File: config.mk
export PLATFORM = asap7
export DESIGN_NAME = pipe_hazard_unit
export DESIGN_NICKNAME = d
export VERILOG_FILES = /design/src/rtl/pipe_hazard_unit_pkg.sv /design/src/rtl/pipe_hazard_unit_scoreboard.sv /design/src/rtl/pipe_hazard_unit.sv
export SDC_FILE = /design/constraint.sdc
export NUM_CORES = 1
export LEC_CHECK = 0
export ABC_CLOCK_PERIOD_IN_PS = 260
export BUFFER_PORTS_ARGS = -buffer_cell BUFx4_ASAP7_75t_R
export CORE_UTILIZATION = 50
export CORNER = BC
export CTS_BUF_LIST = BUFx16f_ASAP7_75t_R
export DETAILED_ROUTE_END_ITERATION = 10
export HOLD_SLACK_MARGIN = 8.0
export PLACE_DENSITY = 0.73
export RECOVER_POWER = 25
export SETUP_SLACK_MARGIN = 30.0
export SLEW_MARGIN = 0
export SYNTH_ARGS = -nofsm -noshare
export SYNTH_HDL_FRONTEND = slang
export SYNTH_SLANG_ARGS = --single-unit
File: constraint.sdc
# times in ps, capacitances in fF
create_clock -name clk -period 260 [get_ports clk]
set_input_delay 26 -clock clk [delete_from_list [all_inputs] [get_ports clk]]
set_output_delay 26 -clock clk [all_outputs]
set_load 3 [all_outputs]
File: src/rtl/pipe_hazard_unit_pkg.sv
// Shared types for the pipeline hazard/forwarding controller: forward-select
// encodings, controller FSM states and the scoreboard slot record.
package pipe_hazard_unit_pkg;

  // Scoreboard slots store addresses at this fixed width; REG_AW must not exceed it.
  localparam int unsigned MAX_REG_AW = 8;

  localparam logic [1:0] FWD_RF  = 2'd0;
  localparam logic [1:0] FWD_EX  = 2'd1;
  localparam logic [1:0] FWD_MEM = 2'd2;
  localparam logic [1:0] FWD_WB  = 2'd3;

  typedef enum logic {
    RUN,
    MEM_WAIT
  } hazState_t;

  typedef struct packed {
    logic                  valid;
    logic                  isLoad;
    logic [MAX_REG_AW-1:0] addr;
  } sbEntry_t;

  // Youngest producer wins: EX over MEM over WB.
  function automatic logic [1:0] fwdEncode(input logic exHit, input logic memHit,
                                           input logic wbHit);
    if (exHit)       return FWD_EX;
    else if (memHit) return FWD_MEM;
    else if (wbHit)  return FWD_WB;
    else             return FWD_RF;
  endfunction

endpackage

File: src/rtl/pipe_hazard_unit_scoreboard.sv
// Three-slot (EX/MEM/WB) destination scoreboard with source matching and
// forward-select generation for the ID-stage operands.
module hazard_scoreboard
  import pipe_hazard_unit_pkg::*;
#(
  parameter int unsigned REG_AW = 5
) (
  input  logic              clk,
  input  logic              rst_n,
  input  logic              advance,
  input  logic              bubble,
  input  logic              idWrEn,
  input  logic [REG_AW-1:0] idWrAddr,
  input  logic              idIsLoad,
  input  logic [REG_AW-1:0] idRs,
  input  logic [REG_AW-1:0] idRt,
  input  logic              idUsesRs,
  input  logic              idUsesRt,
  output logic [1:0]        fwdRsSel,
  output logic [1:0]        fwdRtSel,
  output logic              exHitRs,
  output logic              exHitRt,
  output logic              exIsLoad
);

  sbEntry_t exSlot, memSlot, wbSlot, idEntry;
  logic     memHitRs, memHitRt, wbHitRs, wbHitRt;

  function automatic logic slotHit(input sbEntry_t s, input logic [REG_AW-1:0] src,
                                   input logic uses);
    return s.valid && uses && (src != '0) && (s.addr == MAX_REG_AW'(src));
  endfunction

  always_comb begin
    idEntry        = '0;
    idEntry.valid  = idWrEn && (idWrAddr != '0) && !bubble;
    idEntry.isLoad = idIsLoad;
    idEntry.addr   = MAX_REG_AW'(idWrAddr);
  end

  always_comb begin
    exHitRs  = slotHit(exSlot,  idRs, idUsesRs);
    exHitRt  = slotHit(exSlot,  idRt, idUsesRt);
    memHitRs = slotHit(memSlot, idRs, idUsesRs);
    memHitRt = slotHit(memSlot, idRt, idUsesRt);
    wbHitRs  = slotHit(wbSlot,  idRs, idUsesRs);
    wbHitRt  = slotHit(wbSlot,  idRt, idUsesRt);
    fwdRsSel = fwdEncode(exHitRs, memHitRs, wbHitRs);
    fwdRtSel = fwdEncode(exHitRt, memHitRt, wbHitRt);
    exIsLoad = exSlot.valid && exSlot.isLoad;
  end

  always_ff @(posedge clk or negedge rst_n) begin
    if (!rst_n) begin
      exSlot  <= '0;
      memSlot <= '0;
      wbSlot  <= '0;
    end else if (advance) begin
      wbSlot  <= memSlot;
      memSlot <= exSlot;
      exSlot  <= idEntry;
    end
  end

endmodule

File: src/rtl/pipe_hazard_unit.sv
// Hazard/forwarding controller: stall/flush/freeze priority, memory-wait FSM
// with sticky timeout, and saturating stall-cycle counter.
module pipe_hazard_unit
  import pipe_hazard_unit_pkg::*;
#(
  parameter int unsigned REG_AW       = 5,
  parameter int unsigned WAIT_TIMEOUT = 255,
  parameter int unsigned CNT_W        = 16
) (
  input  logic              clk,
  input  logic              rst_n,
  input  logic [REG_AW-1:0] id_rs,
  input  logic [REG_AW-1:0] id_rt,
  input  logic              id_uses_rs,
  input  logic              id_uses_rt,
  input  logic              id_is_branch,
  input  logic              id_branch_taken,
  input  logic              id_wr_en,
  input  logic [REG_AW-1:0] id_wr_addr,
  input  logic              id_is_load,
  input  logic              mem_req,
  input  logic              mem_ready,
  output logic              pc_en,
  output logic              ifid_en,
  output logic              idex_en,
  output logic              exmem_en,
  output logic              memwb_en,
  output logic              ifid_flush,
  output logic              idex_flush,
  output logic [1:0]        fwd_rs_sel,
  output logic [1:0]        fwd_rt_sel,
  output logic              mem_timeout,
  output logic [CNT_W-1:0]  stall_cycles
);

  localparam int unsigned WAIT_W = $clog2(WAIT_TIMEOUT + 1);

  logic              freeze, loadUse, brStall, hazStall;
  logic              exHitRs, exHitRt, exIsLoad;
  hazState_t         state;
  logic [WAIT_W-1:0] waitCnt, waitNxt;

  hazard_scoreboard #(.REG_AW(REG_AW)) uScoreboard (
    .clk      (clk),
    .rst_n    (rst_n),
    .advance  (!freeze),
    .bubble   (idex_flush),
    .idWrEn   (id_wr_en),
    .idWrAddr (id_wr_addr),
    .idIsLoad (id_is_load),
    .idRs     (id_rs),
    .idRt     (id_rt),
    .idUsesRs (id_uses_rs),
    .idUsesRt (id_uses_rt),
    .fwdRsSel (fwd_rs_sel),
    .fwdRtSel (fwd_rt_sel),
    .exHitRs  (exHitRs),
    .exHitRt  (exHitRt),
    .exIsLoad (exIsLoad)
  );

  always_comb begin
    freeze   = mem_req && !mem_ready;
    loadUse  = (exHitRs || exHitRt) && exIsLoad;
    brStall  = id_is_branch && (exHitRs || exHitRt);
    hazStall = loadUse || brStall;
  end

  always_comb begin
    pc_en      = 1'b1;
    ifid_en    = 1'b1;
    idex_en    = 1'b1;
    exmem_en   = 1'b1;
    memwb_en   = 1'b1;
    ifid_flush = 1'b0;
    idex_flush = 1'b0;
    if (freeze) begin
      pc_en    = 1'b0;
      ifid_en  = 1'b0;
      idex_en  = 1'b0;
      exmem_en = 1'b0;
      memwb_en = 1'b0;
    end else if (hazStall) begin
      pc_en      = 1'b0;
      ifid_en    = 1'b0;
      idex_flush = 1'b1;
    end else begin
      ifid_flush = id_branch_taken;
    end
  end

  // Counter starts at 1 on the entering cycle so it equals the number of wait cycles seen.
  always_comb begin
    waitNxt = waitCnt;
    if (state == RUN) begin
      waitNxt = freeze ? WAIT_W'(1) : '0;
    end else if (mem_ready) begin
      waitNxt = '0;
    end else if (waitCnt != WAIT_W'(WAIT_TIMEOUT)) begin
      waitNxt = waitCnt + WAIT_W'(1);
    end
  end

  always_ff @(posedge clk or negedge rst_n) begin
    if (!rst_n) begin
      state       <= RUN;
      waitCnt     <= '0;
      mem_timeout <= 1'b0;
    end else begin
      waitCnt <= waitNxt;
      if (waitNxt == WAIT_W'(WAIT_TIMEOUT)) mem_timeout <= 1'b1;
      case (state)
        RUN:      if (freeze)    state <= MEM_WAIT;
        MEM_WAIT: if (mem_ready) state <= RUN;
        default:                 state <= RUN;
      endcase
    end
  end

  always_ff @(posedge clk or negedge rst_n) begin
    if (!rst_n) begin
      stall_cycles <= '0;
    end else if ((freeze || hazStall) && (stall_cycles != '1)) begin
      stall_cycles <= stall_cycles + CNT_W'(1);
    end
  end

endmodule

==> results by group <==
Power and ir drop
  • Sw frac: 32.04%
  • Clock Power Share: 26.6%
  • Worst supply voltage drop on vdd: 0.005247 V
  • Internal cell power: 724.8 uW
  • Leakage: about 34 nW
  • Combinational power share: 40.0%
  • Pwr per Cell Area: 19590 nW/um^2
  • Net switching power: 341.8 uW
  • Portion of total power attributed to sequential cells: between 30% and 40%

Timing
  • RSZ-0062 raised after global routing: true
  • Tightest Pin Transition: 152.1 ps
  • Share of the clock period used by the worst path: 95.34%
  • Hold Violations, Final: 0
  • Final number of setup-violating endpoints: 0
  • Slew Viols, Final: 0
  • Hold slack: 12.83 ps
  • Fin Setup TNS: 0 ps
  • Worst slew slack as a fraction of its limit: 52.48%
  • Final critical path time including I/O delays and setup: 247.9 ps
  • Achievable clock frequency: 4034 MHz
  • Clock tree skew after final layout: roughly 3.2 ps

Synth
  • Post-synthesis instance area: 40.36 um^2
  • Number of unique standard cell types used by synthesis: 27
  • Mapped Cells: 276
  • Post-synthesis average cell area: 0.1462 um^2
  • Top cells by area in the synthesized netlist: DFFASRHQNx1 42%, XOR2x2 11%, NOR2x1 4.6%, AOI21x1 3.8%, OA211x2 3.8%
  • Async S/R FF share, synth: 100.0%
  • Top cell type by total area after synthesis: DFFASRHQNx1
  • Sequential share of the synthesized area: 42.27%
  • Number of warnings reported in the yosys synthesis log: 1
  • Area share of the largest cell type after synthesis: 42.27%
  • Ys flop type: DFFASRHQNx1
  • Flip-flop and latch count after synthesis: 45

Routing
  • Routed vias: approximately 3000
  • Wire length per cell: 1.755 um
  • Drt initial violations: slightly below 80
  • Vias per Instance: 6.458
  • Initial DRT Pass Iterations: 2
  • Final WL: roughly 820 um
  • Post-route ant nets: 0
  • Remaining DRCs: 0

Min path
  • Origin of the worst min-delay path: id_wr_addr[2]
  • Sink of the worst hold path: uScoreboard.exSlot[2]
  • Type of the worst min-delay path: in2reg
  • Worst Hold Depth: 2

Place
  • Routability-driven placement congestion ratio: 0.5302
  • Number of port buffers: 52
  • Final HPWL from detailed placement: 590.5 um
  • Placed Area: 49.44 um^2

Final layout
  • Antenna diodes: 0
  • Commonest cells after routing, fill and taps aside: 45 x DFFASRHQNx1, 45 x TIEHIx1, 44 x BUFx4, 32 x INVx1, 28 x XOR2x2
  • Final core occ: between 70 and 80%
  • Post-synthesis to final-layout area growth: 34.94%
  • Layout cell share with drive strength beyond 1: between 40% and 50%
  • Finished Cell Area: 54.46 um^2
  • Post-layout net count: 425
  • Number of fill cells in the layout: a little over 400

Die
  • I/O pin count: 53
  • DIE HEIGHT: 10.98 um
  • DIE AREA: 120.6 um^2
  • Starting density of the core: 52.42%
  • Placeable Area: slightly below 80 um^2
  • Horizontal die dimension: roughly 11 um
  • Count of standard-cell rows: 32

GRT
  • Number of global-route vias before repair: ~2800
  • Global-route wire length before repair: 1322 um
  • GR Util All Layers: 8.382%
  • Maximum number of pins on one net before global-route repair: 46
  • Gr ovfl total: 0

Clocking
  • Clk sink count: 45
  • Clock transition time at the flip-flop clock pins of the worst setup and hold paths: 10 ps
  • Source-to-sink clock delay at the later pin of the worst-skew pair: 33 ps
  • Maximum root-to-sink buffer count: 2
  • Clock tree from TritonCTS: done
  • Clock buffers created by TritonCTS: 5
  • Number of levels the H-tree was split into: 2
  • Clock root buffer: BUFx16f

Setup path
  • Kind of capture point of the worst setup path: primary output
  • Setup crit start kind: register
  • Worst R2R Setup Slack: 18 ps
  • Critical setup path kind: reg2out
  • End of the worst register-to-register path: stall_cycles[0]
  • Arrival @ worst endpoint: around 220 ps
  • Startpoint of the worst register-to-register path: uScoreboard.exSlot[0]
  • Worst EP required: 234 ps
  • Depth of the worst register-to-register path: 9
  • Maximum fanout count along the critical path: 3

Outcome
  • Result of the run: finished, final reports clean

Run
  • Max capacitance violation total: 0
==> how the worst max path moves through the flow <==
| stage | start | to | depth (start not counted) |
|---|---|---|---|
| 3_3_place_gp | uScoreboard.exSlot[2] | ifid_flush | 7 |
| 3_5_place_dp | uScoreboard.exSlot[0] | ifid_flush | 7 |
| 2_1_floorplan | stall_cycles[2] | stall_cycles[8] | 6 |
| 6_report | uScoreboard.exSlot[0] | ifid_flush | 7 |
| 4_1_cts | uScoreboard.exSlot[3] | ifid_flush | 7 |
| 5_1_grt | uScoreboard.exSlot[3] | ifid_flush | 7 |
==> metal layers <==
layer	wire (um)	global-route usage, %	share of wire (%)	up-vias
M1	-	-	-	1126
M2	300	19.25	37	1657
M3	418	16.92	51	184
M4	68	2.246	8.3	36
M5	29	2.538	3.6	0
M6	0	0	0	0
M7	0	0	0	-
==> flip-flops by register name, summed over array words and instances (netlist names) <==
| name | count |
|---|---|
| mem_timeout | 1 |
| uScoreboard.exSlot | 7 |
| state | 1 |
| uScoreboard.wbSlot | 6 |
| waitCnt | 8 |
| stall_cycles | 16 |
| uScoreboard.memSlot | 6 |
==> logic make-up (layout without fill, tap and decap cells) <==
family | after synthesis | after routing | share of synthesized area, %
compound gates | 59 | 59 | 15.86
xor+xnor | 40 | 40 | 16.04
buf+inv | 44 | 125 | 5.708
flops | 45 | 45 | 42.27
other cells | 1 | 45 | 0.1084
simple gates | 87 | 87 | 20.01
==> final cells by class <==
class                   instances  area [um^2]  area share (%)
multi-input cells             186        21.30           39.12
flip-flops and latches         45        17.06           31.33
repair buffers                 86        9.127           16.76
tie cells                      45        1.968           3.614
well taps                      64        1.866           3.427
clock buffers                   5        1.604           2.945
inverters                      31        1.356           2.490
clock inverters                 3       0.1750          0.3213
==> per-stage QoR <==
stage	worst slack, ps	std cells	power, mW
after detailed placement	12.03	433	0.7553
after global routing	7.153	465	1.097
after floorplan	23.26	320	0.6129
after global placement	14.88	433	0.7524
after CTS	9.161	458	1.050
final	12.11	465	1.067
==> worst max-delay path, stage by stage, from the launching register on <==
cell	delay, ps
DFFASRHQNx1	49
XOR2x2	28
AND4x1	22
AND4x1	26
OA21x2	22
NOR2x2	12
AND2x4	18
BUFx6f	12
==> synthesized netlist by cell type, types with 8 or more instances <==
library cell and instances:
NOR2x1 21, DFFASRHQNx1 45, OA21x2 11, XNOR2x2 8, AO21x1 13, XOR2x2 28
AOI21x1 13, AND4x1 11, NAND2x1 8, OA211x2 13, BUFx2 13, OR3x1 9
INVx1 31, AND3x1 16
==> repair_timing <==
action,CTS,global route
hold buffers,0,1
resized for setup,16,16
pin swaps,8,11
setup buffers,17,6
endpoints found under the setup margin,17,24
endpoints found under the hold margin,0,4
==> power groups by stage <==
| stage | Clock [mW] | Sequential (mW) | Combinational, mW |
|---|---|---|---|
| after global routing | 0.293 | 0.361 | 0.443 |
| final | 0.284 | 0.357 | 0.426 |
| after floorplan | 0 | 0.364 | 0.249 |
| after detailed placement | 0 | 0.363 | 0.392 |
| after CTS | 0.285 | 0.357 | 0.408 |
| after global placement | 0 | 0.362 | 0.390 |
No activity file was read; power rests on OpenSTA's default activity.
